==> src/rtl/debounce_pkg.sv <==
// Shared types and limits for the multi-channel debouncer.
// Holds the per-channel filter state encoding and parameter ceilings.
package debounce_pkg;

   typedef enum logic [1:0] {
      LOW    = 2'd0,
      ARM_HI = 2'd1,
      HIGH   = 2'd2,
      ARM_LO = 2'd3
   } deb_state_t;

   localparam int unsigned DEB_MAX_CYCLES = 32'd1 << 20;
   localparam int unsigned DEB_MAX_SYNC   = 32'd4;

endpackage

==> src/rtl/debounce_channel.sv <==
// One debounce channel: synchroniser, stability counter, filter FSM and
// optional rise/fall pulse flops (built only when DEBOUNCE_PULSE_EN is set).
// Ports: clk, reset_n (async, active-low), noisy_i (raw async input),
//        debounced_o (filtered level), rise_o / fall_o (one-cycle pulses).
module debounce_channel
   import debounce_pkg::*;
#(
   parameter int unsigned DEBOUNCE_CYCLES = 500_000,
   parameter int unsigned SYNC_STAGES     = 2
) (
   input  logic clk,
   input  logic reset_n,
   input  logic noisy_i,
   output logic debounced_o,
   output logic rise_o,
   output logic fall_o
);

   localparam int unsigned CW = $clog2(DEBOUNCE_CYCLES);
   localparam logic [CW-1:0] CNT_LAST = CW'(DEBOUNCE_CYCLES - 1);
   localparam logic [CW-1:0] CNT_ONE  = CW'(1);

   logic [SYNC_STAGES-1:0] sync_q;
   logic                   sync_in;
   deb_state_t             state_q, state_d;
   logic [CW-1:0]          cnt_q, cnt_d;

   always_ff @(posedge clk or negedge reset_n) begin
      if (!reset_n) begin
         sync_q <= '0;
      end else begin
         sync_q <= {sync_q[SYNC_STAGES-2:0], noisy_i};
      end
   end

   assign sync_in = sync_q[SYNC_STAGES-1];

   // Entering an ARM state already counts the first stable sample,
   // hence cnt starts at 1 there.
   always_comb begin
      state_d = state_q;
      cnt_d   = cnt_q;
      unique case (state_q)
         LOW: begin
            if (sync_in) begin
               state_d = ARM_HI;
               cnt_d   = CNT_ONE;
            end else begin
               cnt_d = '0;
            end
         end
         ARM_HI: begin
            if (!sync_in) begin
               state_d = LOW;
               cnt_d   = '0;
            end else if (cnt_q == CNT_LAST) begin
               state_d = HIGH;
               cnt_d   = '0;
            end else begin
               cnt_d = cnt_q + CNT_ONE;
            end
         end
         HIGH: begin
            if (!sync_in) begin
               state_d = ARM_LO;
               cnt_d   = CNT_ONE;
            end else begin
               cnt_d = '0;
            end
         end
         ARM_LO: begin
            if (sync_in) begin
               state_d = HIGH;
               cnt_d   = '0;
            end else if (cnt_q == CNT_LAST) begin
               state_d = LOW;
               cnt_d   = '0;
            end else begin
               cnt_d = cnt_q + CNT_ONE;
            end
         end
         default: begin
            state_d = LOW;
            cnt_d   = '0;
         end
      endcase
   end

   always_ff @(posedge clk or negedge reset_n) begin
      if (!reset_n) begin
         state_q <= LOW;
         cnt_q   <= '0;
      end else begin
         state_q <= state_d;
         cnt_q   <= cnt_d;
      end
   end

   assign debounced_o = (state_q == HIGH) || (state_q == ARM_LO);

`ifdef DEBOUNCE_PULSE_EN
   logic rise_q, rise_d;
   logic fall_q, fall_d;

   assign rise_d = (state_q == ARM_HI) && (state_d == HIGH);
   assign fall_d = (state_q == ARM_LO) && (state_d == LOW);

   always_ff @(posedge clk or negedge reset_n) begin
      if (!reset_n) begin
         rise_q <= 1'b0;
         fall_q <= 1'b0;
      end else begin
         rise_q <= rise_d;
         fall_q <= fall_d;
      end
   end

   assign rise_o = rise_q;
   assign fall_o = fall_q;
`else
   assign rise_o = 1'b0;
   assign fall_o = 1'b0;
`endif

endmodule

==> src/rtl/debounce_multi.sv <==
// Multi-channel debouncer top: CHANNELS independent debounce_channel slices.
// Ports: clk, reset_n (async, active-low), noisy[CHANNELS] in,
//        debounced / rise / fall [CHANNELS] out. Macro: DEBOUNCE_PULSE_EN.
module debounce_multi
   import debounce_pkg::*;
#(
   parameter int unsigned CHANNELS        = 1,
   parameter int unsigned DEBOUNCE_CYCLES = 500_000,
   parameter int unsigned SYNC_STAGES     = 2
) (
   input  logic                clk,
   input  logic                reset_n,
   input  logic [CHANNELS-1:0] noisy,
   output logic [CHANNELS-1:0] debounced,
   output logic [CHANNELS-1:0] rise,
   output logic [CHANNELS-1:0] fall
);

   if (CHANNELS < 1) begin : g_bad_ch
      $error("debounce_multi: CHANNELS must be >= 1");
   end
   if (DEBOUNCE_CYCLES < 2 || DEBOUNCE_CYCLES > DEB_MAX_CYCLES) begin : g_bad_cyc
      $error("debounce_multi: DEBOUNCE_CYCLES out of range");
   end
   if (SYNC_STAGES < 2 || SYNC_STAGES > DEB_MAX_SYNC) begin : g_bad_sync
      $error("debounce_multi: SYNC_STAGES out of range");
   end

   for (genvar i = 0; i < CHANNELS; i++) begin : g_ch
      debounce_channel #(
         .DEBOUNCE_CYCLES (DEBOUNCE_CYCLES),
         .SYNC_STAGES     (SYNC_STAGES)
      ) u_ch (
         .clk         (clk),
         .reset_n     (reset_n),
         .noisy_i     (noisy[i]),
         .debounced_o (debounced[i]),
         .rise_o      (rise[i]),
         .fall_o      (fall[i])
      );
   end

endmodule
==> config.mk <==
export PLATFORM = asap7
export DESIGN_NAME = debounce_multi
export DESIGN_NICKNAME = d
export VERILOG_FILES = /design/src/rtl/debounce_pkg.sv /design/src/rtl/debounce_channel.sv /design/src/rtl/debounce_multi.sv
export SDC_FILE = /design/constraint.sdc
export NUM_CORES = 1
export LEC_CHECK = 0
export BUFFER_PORTS_ARGS = -buffer_cell BUFx2_ASAP7_75t_R
export CELL_PAD_IN_SITES_DETAIL_PLACEMENT = 0
export CELL_PAD_IN_SITES_GLOBAL_PLACEMENT = 1
export CORE_MARGIN = 2.5
export CORE_UTILIZATION = 30
export CORNER = TC
export DETAILED_ROUTE_END_ITERATION = 6
export GPL_ROUTABILITY_DRIVEN = 1
export HOLD_SLACK_MARGIN = 6.0
export PLACE_DENSITY_LB_ADDON = 0.1
export SLEW_MARGIN = 10
export SYNTH_ARGS = -nofsm -noshare
export SYNTH_HDL_FRONTEND = slang
export SYNTH_SLANG_ARGS = --single-unit
==> constraint.sdc <==
# times in ps, capacitances in fF
create_clock -name clk -period 300 [get_ports clk]
set_input_delay 15 -clock clk [delete_from_list [all_inputs] [get_ports clk]]
set_output_delay 15 -clock clk [all_outputs]
set_load 5 [all_outputs]
==> results of run 1 <==
registers in the layout (all words and copies together) (netlist names):
register and count:
g_ch.u_ch.cnt_q 19, g_ch.u_ch.state_q 2, g_ch.u_ch.sync_q 2
Yosys cell counts:
library cell and count:
DFFASRHQNx1 23, AND3x1 10, NAND2x1 9, OR3x1 9
INVx1 8, OR2x2 8, OAI21x1 6, AND2x2 5
BUFx2 4, OA211x2 4, OA21x2 4, OR4x1 4
OR5x1 4, XOR2x2 3, AND4x1 2, BUFx6f 2
NOR3x1 2, AO21x1 1, NOR2x1 1, OA31x2 1
TIEHIx1 1, TIELOx1 1, XNOR2x2 1
layer usage:
metal  routed length, um  global-route usage  vias to the layer above  share of wire
M1                     -                   -                      437              -
M2                   133              0.0518                      643           0.45
M3                   147              0.0461                       27           0.49
M4                    10             0.00761                        8          0.034
M5                     6             0.00801                        0          0.020
M6                     0                   0                        0              0
M7                     0                   0                        -              0
worst paths after layout:
kind                                               endpoint  depth (start not counted)
max                        g_ch[0].u_ch.cnt_q[13]$_DFF_PN0_                          4
min                        g_ch[0].u_ch.sync_q[0]$_DFF_PN0_                          4
min in group asynchronous   g_ch[0].u_ch.cnt_q[2]$_DFF_PN0_                          4
min reg2reg                g_ch[0].u_ch.sync_q[1]$_DFF_PN0_                          1
max reg2reg                g_ch[0].u_ch.cnt_q[13]$_DFF_PN0_                          4
max in group asynchronous  g_ch[0].u_ch.cnt_q[14]$_DFF_PN0_                          4
cells by family (layout without fill, tap and decap cells):
logic type / count (synthesis) / count (layout) / share of synthesized area
simple gates: 54 / 54 / 0.293
buf+inv: 14 / 28 / 0.0538
compound gates: 16 / 16 / 0.108
xor+xnor: 4 / 4 / 0.0370
flops: 23 / 23 / 0.503
other cells: 2 / 25 / 0.00505
power groups by stage:
stage	logic (mW)	registers, mW	clock network [mW]
final	0.0114	0.0543	0.0408
after CTS	0.0113	0.0543	0.0420
after global placement	0.00997	0.0563	0
after detailed placement	0.0101	0.0563	0
after floorplan	0.00719	0.0566	0
after global routing	0.0121	0.0543	0.0449
area by class of cell:
type | instances | share of cell area
Clock buffer | 4 | 0.0139
Inverter | 8 | 0.0167
Multi-Input combinational cell | 74 | 0.364
Sequential cell | 23 | 0.417
Tap cell | 54 | 0.0753
Tie cell | 25 | 0.0523
Timing Repair Buffer | 16 | 0.0607
worst min-delay path, stage by stage:
cell,delay (ps)
BUFx2,15
BUFx2,17
BUFx2,17
BUFx2,17
metrics by stage:
stage / std cells / area [um^2]
3_5_place_dp: 194 / 20.2
3_3_place_gp: 194 / 20.2
6_report: 204 / 20.9
5_1_grt: 204 / 20.9
4_1_cts: 204 / 20.9
2_1_floorplan: 136 / 18.3
what timing repair did:
| item | 4_1_cts | 5_1_grt |
|---|---|---|
| resized for setup | 0 | 1 |
| hold endpoints to repair | 24 | 0 |
| endpoints found under the setup margin | 0 | 2 |
| setup buffers | 0 | 0 |
| hold buffers | 6 | 0 |
==> results.yml, run 1 <==
drt:
  route.detailed.drc: 0
  ant_nets: 0
  wl_um: 298
  viasPerCell: 5.47
  vias: 1115
  first_pass_iters: 3
  dr.first_iter.drc_count: 20
  wl_per_cell_um: 1.46
logic_synthesis:
  post-synth-top-area-cell: "DFFASRHQNx1"
  syn_area_per_cell_um2: 0.153
  syn-cell-area_um2: 17.3
  synthCells: 113
  synth_top_cell_area_share: 0.503
  ys_warn_count: 1
  seq_area_frac_synth: 0.503
  synthTopCellsByArea: "DFFASRHQNx1 (50%), AND3x1 (5.0%), NAND2x1 (4.5%)"
  synth-seq-cells: 23
  synth_cell_types: 23
die:
  core_area_um2: 55.1
  ioPinCount: 6
  initial_core_util: 0.315
  dieWidth_um: 12.6
  core.rowCount: 27
  dieArea_um2: 159
  die_y_um: 12.6
worst_setup_path:
  arrival_ps: 335
  worstPathMaxFanout: 17
  path_delay_family: "simple AND/OR/NAND/NOR gates"
  critPathKind: "reg2reg"
  critPathSlowestCell: "DFFASRHQNx1"
  startpoint: "g_ch[0].u_ch.cnt_q[2]$_DFF_PN0_"
  crit_top_cell: "OR5x1"
  max_stage_delay_ps: 75
  required_ps: 345
  cp-start-kind: "flop"
  cp_num_buf_inv: 0
  r2r_slack_ps: 10
  endpoint_kind: "flop"
  path_cells: "OR5x1 -> OR5x1 -> OA21x2 -> OA211x2"
  reg2reg_from: "g_ch[0].u_ch.cnt_q[2]$_DFF_PN0_"
layout:
  antennaDiodeCount: 0
  register_area_um2: 8.72
  area_delta_synth_final_pct: 20.6
  drive_gt1_frac: 0.313
  final_cell_mix: "DFFASRHQNx1 (23), TIEHIx1 (23), BUFx2 (13)"
  fill_cells: 289
  final_core_util: 0.379
  final_nets: 154
  multi_input_area_um2: 7.61
cts:
  cts_root_buffer: "BUFx2"
  htree_levels: 1
  cts.clk_slew.worst_paths_ps: 40
  cts_tree: "done"
  numCtsBuffers: 3
  clk_latency_ps: 49
  clockBufferDepth: 2
  clock-sinks: 23
power:
  p_sw_frac: 0.333
  pwr-share-seq: 0.510
  netSwitchingPower_mw: 0.0354
  p_int_mw: 0.0709
  max-vdd-ir-drop_mv: 1.41
  p_leak_nw: 13.6
  power_mw: 0.106
  power_frac_comb: 0.107
  clkPwrFrac: 0.383
  p_per_area_mw_per_mm2: 5090
timing:
  hold_viol: 0
  slew_headroom: 0.675
  rsz0062_at_grt: "false"
  slew_violations: 0
  whs_ps: 11.4
  timing.final.crit_share: 0.965
  fin_ws_ps: 10.4
  setup_tns_ps: 0
  fmax_mhz: 3450
  setup_viol: 0
  finalClockSkew_ps: 5.45
  tightest_slew_ps: 104
  fin_crit_ps: 290
placed_design:
  post-place-ws_ps: 12.3
  port_buffers: 3
  place_hpwl_um: 222
  gp_congestion: 0.514
min_path:
  hp-class: "in2reg"
  hp-start: "noisy"
global_route:
  track_usage: 0.0234
  grt_pass1_vias: 1019
  grt_max_degree: 24
  grt_first_pass_wirelength_um: 492
  gr-total-overflow: 0
job:
  drv_cap: 0
run_status:
  status: "finished clean"
No activity file was read; power rests on OpenSTA's default activity.
==> run 2: changes to the inputs <==
--- a/config.mk
+++ b/config.mk
@@ -5,6 +5,7 @@
 export SDC_FILE = /design/constraint.sdc
 export NUM_CORES = 1
 export LEC_CHECK = 0
+export ABC_AREA = 1
 export BUFFER_PORTS_ARGS = -buffer_cell BUFx2_ASAP7_75t_R
 export CELL_PAD_IN_SITES_DETAIL_PLACEMENT = 0
 export CELL_PAD_IN_SITES_GLOBAL_PLACEMENT = 1
==> results.yml, run 2 <==
power:
  p_leak_nw: 17.5
  netSwitchingPower_mw: 0.0422
  p_per_area_mw_per_mm2: 4940
  power_frac_comb: 0.126
  pwr-share-seq: 0.449
  clkPwrFrac: 0.425
  power_mw: 0.126
  p_int_mw: 0.0837
  p_sw_frac: 0.335
  max-vdd-ir-drop_mv: 1.34
drt:
  wl_per_cell_um: 1.50
  vias: 1304
  ant_nets: 0
  first_pass_iters: 4
  viasPerCell: 5.22
  dr.first_iter.drc_count: 24
  wl_um: 375
  route.detailed.drc: 0
timing:
  setup_viol: 0
  fmax_mhz: 3730
  finalClockSkew_ps: 5.13
  fin_ws_ps: 32.0
  slew_violations: 0
  tightest_slew_ps: 104
  setup_tns_ps: 0
  slew_headroom: 0.674
  fin_crit_ps: 268
  hold_viol: 0
  timing.final.crit_share: 0.893
  rsz0062_at_grt: "false"
logic_synthesis:
  synthCells: 149
  ys_warn_count: 1
  synth.most_common_cell: "DFFASRHQNx1"
  synth-seq-cells: 23
  ys.flop_type: "DFFASRHQNx1"
  seq_area_frac_synth: 0.410
  synth_top_cell_area_share: 0.410
  syn_area_per_cell_um2: 0.143
  post-synth-top-area-cell: "DFFASRHQNx1"
  synthTopCellsByArea: "DFFASRHQNx1 (41%), NAND2x1 (8.6%), AND3x4 (7.7%)"
  ys_top_cells_by_count: "DFFASRHQNx1 (23), INVx1 (22), NAND2x1 (21)"
  syn-cell-area_um2: 21.3
  synth_cell_types: 29
  synth-async-reset-ratio: 1.00
global_route:
  gr-total-overflow: 0
  grt_max_degree: 24
  track_usage: 0.0272
  grt_pass1_vias: 1340
  grt_first_pass_wirelength_um: 636
worst_setup_path:
  arrival_ps: 303
  max_stage_delay_ps: 80
  cp-start-kind: "flop"
  critPathSlowestCell: "DFFASRHQNx1"
  required_ps: 335
  endpoint_kind: "flop"
  path_cells: "NOR2x2 -> NAND2x2 -> NOR2x2 -> NAND3x2 -> NOR2x1 -> NAND2x1 -> AND3x1"
  critPathKind: "reg2reg"
  cp_num_buf_inv: 0
  worstPathMaxFanout: 5
  path_delay_family: "simple AND/OR/NAND/NOR gates"
  crit_top_cell: "NOR2x2"
layout:
  final_nets: 194
  multi_input_area_um2: 11.0
  antennaDiodeCount: 0
  final_cells: 250
  top_register: "g_ch.u_ch.cnt_q"
  largest_register_ffs: 19
  reg.largest.list: "g_ch.u_ch.cnt_q (19), g_ch.u_ch.state_q (2), g_ch.u_ch.sync_q (2)"
  area_delta_synth_final_pct: 19.9
  fill_cells: 347
  final_cell_mix: "DFFASRHQNx1 (23), TIEHIx1 (23), INVx1 (22)"
  register_area_um2: 8.72
  drive_gt1_frac: 0.263
cts:
  clockBufferDepth: 2
  cts_root_buffer: "BUFx2"
  cts_setup_buffers: 0
  numCtsBuffers: 3
  cts.clk_slew.worst_paths_ps: 43
  ctsResizeCount: 0
  clk_latency_ps: 51
  clock-sinks: 23
  htree_levels: 1
  cts_tree: "done"
  postCtsHoldBufs: 7
die:
  initial_core_util: 0.314
  die_y_um: 13.4
  dieArea_um2: 180
  ioPinCount: 6
  dieWidth_um: 13.4
  core_area_um2: 67.8
  core.rowCount: 30
run_status:
  status: "finished clean"
placed_design:
  gp_congestion: 0.520
  post-place-ws_ps: 34.0
  port_buffers: 3
  place_hpwl_um: 293
  dpl.cell_count: 239
min_path:
  hp-class: "in2async"
job:
  drv_cap: 0
[run 2: changes by cell type after synthesis, sizes merged, moves of 4 or more]
cell / delta
AND3: +8
NAND3: +5
NAND2: +15
NOR2: +19
OR3: -6
OR5: -4
AOI21: +4
OR2: -8
OA211: -4
INV: +16
[run 2: worst min-delay path: cells and delay by family]
| kind | cells | cell delay (ps) |
|---|---|---|
| buffers and inverters | 4 | 96 |
[run 2: worst paths after layout]
check                                                  from                             endpoint  slack, ps  cells past startpoint
max                         g_ch[0].u_ch.cnt_q[0]$_DFF_PN0_     g_ch[0].u_ch.cnt_q[17]$_DFF_PN0_         32                      7
min                                                 reset_n     g_ch[0].u_ch.cnt_q[11]$_DFF_PN0_         19                      4
max reg2reg                 g_ch[0].u_ch.cnt_q[0]$_DFF_PN0_     g_ch[0].u_ch.cnt_q[17]$_DFF_PN0_         32                      7
min reg2reg                g_ch[0].u_ch.sync_q[0]$_DFF_PN0_     g_ch[0].u_ch.sync_q[1]$_DFF_PN0_         45                      1
max in group asynchronous                           reset_n  g_ch[0].u_ch.state_q[1]$_DFFE_PN0P_        254                      4
min in group clk                                      noisy     g_ch[0].u_ch.sync_q[0]$_DFF_PN0_         24                      5
[run 2: area by class of cell]
cell class              instances  share of cell area
multi-input cells              96               0.430
clock buffers                   4              0.0166
flip-flops and latches         23               0.342
well taps                      60              0.0686
tie cells                      25              0.0429
inverters                      24              0.0435
repair buffers                 18              0.0561
[run 2: metrics by stage]
step	hold slack [ps]	cell area [um^2]	utilization
6_report	19.4	25.5	0.376
5_1_grt	19.1	25.5	0.376
4_1_cts	18.9	25.5	0.376
3_5_place_dp	20.6	24.6	0.362
3_3_place_gp	20.7	24.6	0.362
2_1_floorplan	-6.16	22.3	-
[run 2: cell families after synthesis]
group | Yosys count | synth area share
buffers and inverters | 28 | 0.0700
other | 2 | 0.00412
and+or+nand+nor | 84 | 0.449
DFF | 23 | 0.410
xor gates and xnor gates | 2 | 0.0151
AOI/OAI and AO/OA | 10 | 0.0514
[run 2: power by group through the flow]
stage | clock [mW] | sequential (mW) | combinational (mW)
after floorplan | 0 | 0.0584 | 0.0114
after global placement | 0 | 0.0586 | 0.0144
after detailed placement | 0 | 0.0586 | 0.0144
after CTS | 0.0560 | 0.0565 | 0.0159
after global routing | 0.0584 | 0.0567 | 0.0170
final | 0.0536 | 0.0565 | 0.0159
[run 2: routing by layer]
layer,wire length [um],global-route usage
M2,160,0.0616
M3,186,0.0541
M4,19,0.00989
M5,8,0.00605
M6,0,0
M7,0,0
==> run 3: changes to the inputs <==
--- a/config.mk
+++ b/config.mk
@@ -6,13 +6,13 @@
 export NUM_CORES = 1
 export LEC_CHECK = 0
 export ABC_AREA = 1
-export BUFFER_PORTS_ARGS = -buffer_cell BUFx2_ASAP7_75t_R
 export CELL_PAD_IN_SITES_DETAIL_PLACEMENT = 0
 export CELL_PAD_IN_SITES_GLOBAL_PLACEMENT = 1
 export CORE_MARGIN = 2.5
 export CORE_UTILIZATION = 30
 export CORNER = TC
 export DETAILED_ROUTE_END_ITERATION = 6
+export DONT_BUFFER_PORTS = 1
 export GPL_ROUTABILITY_DRIVEN = 1
 export HOLD_SLACK_MARGIN = 6.0
 export PLACE_DENSITY_LB_ADDON = 0.1
==> results.yml, run 3 (synthesized netlist as in run 2, its figures left out) <==
timing:
  fin_ws_ps: 26.8
  fmax_mhz: 3660
  setup_viol: 0
  timing.final.crit_share: 0.911
  setup_tns_ps: 0
  rsz0062_at_grt: "false"
  slew_violations: 0
  finalClockSkew_ps: 6.35
  fin_crit_ps: 273
  tightest_slew_ps: 104
  hold_viol: 0
  slew_headroom: 0.676
drt:
  viasPerCell: 5.29
  highest-signal-layer: "M5"
  route.detailed.drc: 0
  drt-m2-wl_um: 160
  first_pass_iters: 2
  m4_length_um: 13
  wl_um: 364
  dr.first_iter.drc_count: 28
  ant_nets: 0
  wl_per_cell_um: 1.46
  wl_m3_um: 179
  vias: 1317
layout:
  drive_gt1_frac: 0.259
  largest_register_ffs: 19
  antennaDiodeCount: 0
  final_nets: 193
  reg.largest.list: "g_ch.u_ch.cnt_q (19), g_ch.u_ch.state_q (2), g_ch.u_ch.sync_q (2)"
  design_area_um2: 25.3
  area_delta_synth_final_pct: 19.0
  register_area_um2: 8.72
  top_register: "g_ch.u_ch.cnt_q"
  final_cell_mix: "DFFASRHQNx1 (23), TIEHIx1 (23), INVx1 (22)"
  final_cells: 249
  fill_cells: 352
  multi_input_area_um2: 11.0
worst_setup_path:
  timing.rr.end: "g_ch[0].u_ch.cnt_q[16]$_DFF_PN0_"
  endpoint: "g_ch[0].u_ch.cnt_q[16]$_DFF_PN0_"
  r2r.worst_path.cells: 8
  worstPathMaxFanout: 5
  required_ps: 331
  startpoint: "g_ch[0].u_ch.cnt_q[0]$_DFF_PN0_"
  reg2reg_from: "g_ch[0].u_ch.cnt_q[0]$_DFF_PN0_"
  max_stage_delay_ps: 82
  r2r_slack_ps: 27
  critPathKind: "reg2reg"
  cp-start-kind: "flop"
  critPathSlowestCell: "DFFASRHQNx1"
  arrival_ps: 304
  path_cells: "NOR2x2 -> NAND2x2 -> NOR2x2 -> NAND2x2 -> INVx2 -> NAND3x1 -> NAND2x1 -> AOI21x1"
  endpoint_kind: "flop"
cts:
  numCtsBuffers: 3
  htree_levels: 1
  clock-sinks: 23
  clockBufferDepth: 2
  clk_latency_ps: 52
  cts_setup_buffers: 0
  cts.clk_slew.worst_paths_ps: 46
  cts_root_buffer: "BUFx2"
  cts_tree: "done"
die:
  dieArea_um2: 180
  die_y_um: 13.4
  initial_core_util: 0.314
  ioPinCount: 6
  core_area_um2: 67.8
  dieWidth_um: 13.4
  core.rowCount: 30
placed_design:
  port_buffers: 0
  gp_congestion: 0.511
  dpl.cell_count: 236
  post-place-ws_ps: 33.4
  place_area_um2: 24.3
  place_hpwl_um: 286
power:
  p_leak_nw: 17.2
  p_per_area_mw_per_mm2: 4560
  power_mw: 0.115
  max-vdd-ir-drop_mv: 1.59
job:
  drv_cap: 0
global_route:
  grt_max_degree: 24
  grt_pass1_vias: 1304
  gr-total-overflow: 0
  track_usage: 0.0262
  grt_first_pass_wirelength_um: 619
min_path:
  hp-class: "in2async"
run_status:
  status: "finished clean"
-- run 3: cell count changes in the layout (fill, tap and decap cells not counted) --
cell    delta
BUFx10     -1
BUFx2      -1
INVx4      +1
-- run 3: layout make-up --
cell class | instances | area share
tie | 25 | 0.0432
inverter | 24 | 0.0438
tap | 60 | 0.0692
clock buffer | 3 | 0.00865
multi-input combinational | 96 | 0.433
clock inverter | 1 | 0.00346
sequential | 23 | 0.345
timing repair buffer | 17 | 0.0536
-- run 3: timing repair --
action	4_1_cts	5_1_grt
hold buffers	9	0
endpoints found under the hold margin	24	0
gates resized for setup	0	0
-- run 3: worst min path at each step --
stage | end | start | cells past startpoint | slack, ps
2_1_floorplan | g_ch[0].u_ch.cnt_q[0]$_DFF_PN0_ | reset_n | 0 | -6
4_1_cts | g_ch[0].u_ch.sync_q[0]$_DFF_PN0_ | noisy | 5 | 20
5_1_grt | g_ch[0].u_ch.sync_q[0]$_DFF_PN0_ | noisy | 5 | 20
6_report | g_ch[0].u_ch.cnt_q[8]$_DFF_PN0_ | reset_n | 4 | 17
3_5_place_dp | g_ch[0].u_ch.cnt_q[9]$_DFF_PN0_ | reset_n | 0 | -5
3_3_place_gp | g_ch[0].u_ch.cnt_q[10]$_DFF_PN0_ | reset_n | 0 | -5
-- run 3: metal layers --
metal | vias up | track usage
M7 | - | 0
M6 | 0 | 0
M5 | 0 | 0.00717
M4 | 12 | 0.00791
M3 | 31 | 0.0518
M2 | 754 | 0.0601
M1 | 520 | -
-- run 3: worst max-delay path, delay by kind of cell (launching register included) --
family / cells / cell delay [ps]
compound gates: 1 / 13
buf+inv: 1 / 14
simple gates: 6 / 141
flops: 1 / 82
-- run 3: through the flow --
step	hold WS [ps]	utilization
2_1_floorplan	-6.16	-
3_3_place_gp	-5.07	0.359
3_5_place_dp	-4.96	0.359
4_1_cts	19.6	0.373
5_1_grt	19.6	0.373
6_report	17.3	0.373
-- run 3: power by group --
| part | leakage [nW] | total (mW) | internal (mW) | switching [mW] |
|---|---|---|---|---|
| clock | 0.307 | 0.0432 | 0.0121 | 0.0311 |
| sequential | 3.38 | 0.0565 | 0.0544 | 0.00206 |
| combinational | 13.5 | 0.0158 | 0.00493 | 0.0108 |
| total | 17.2 | 0.115 | 0.0715 | 0.0440 |
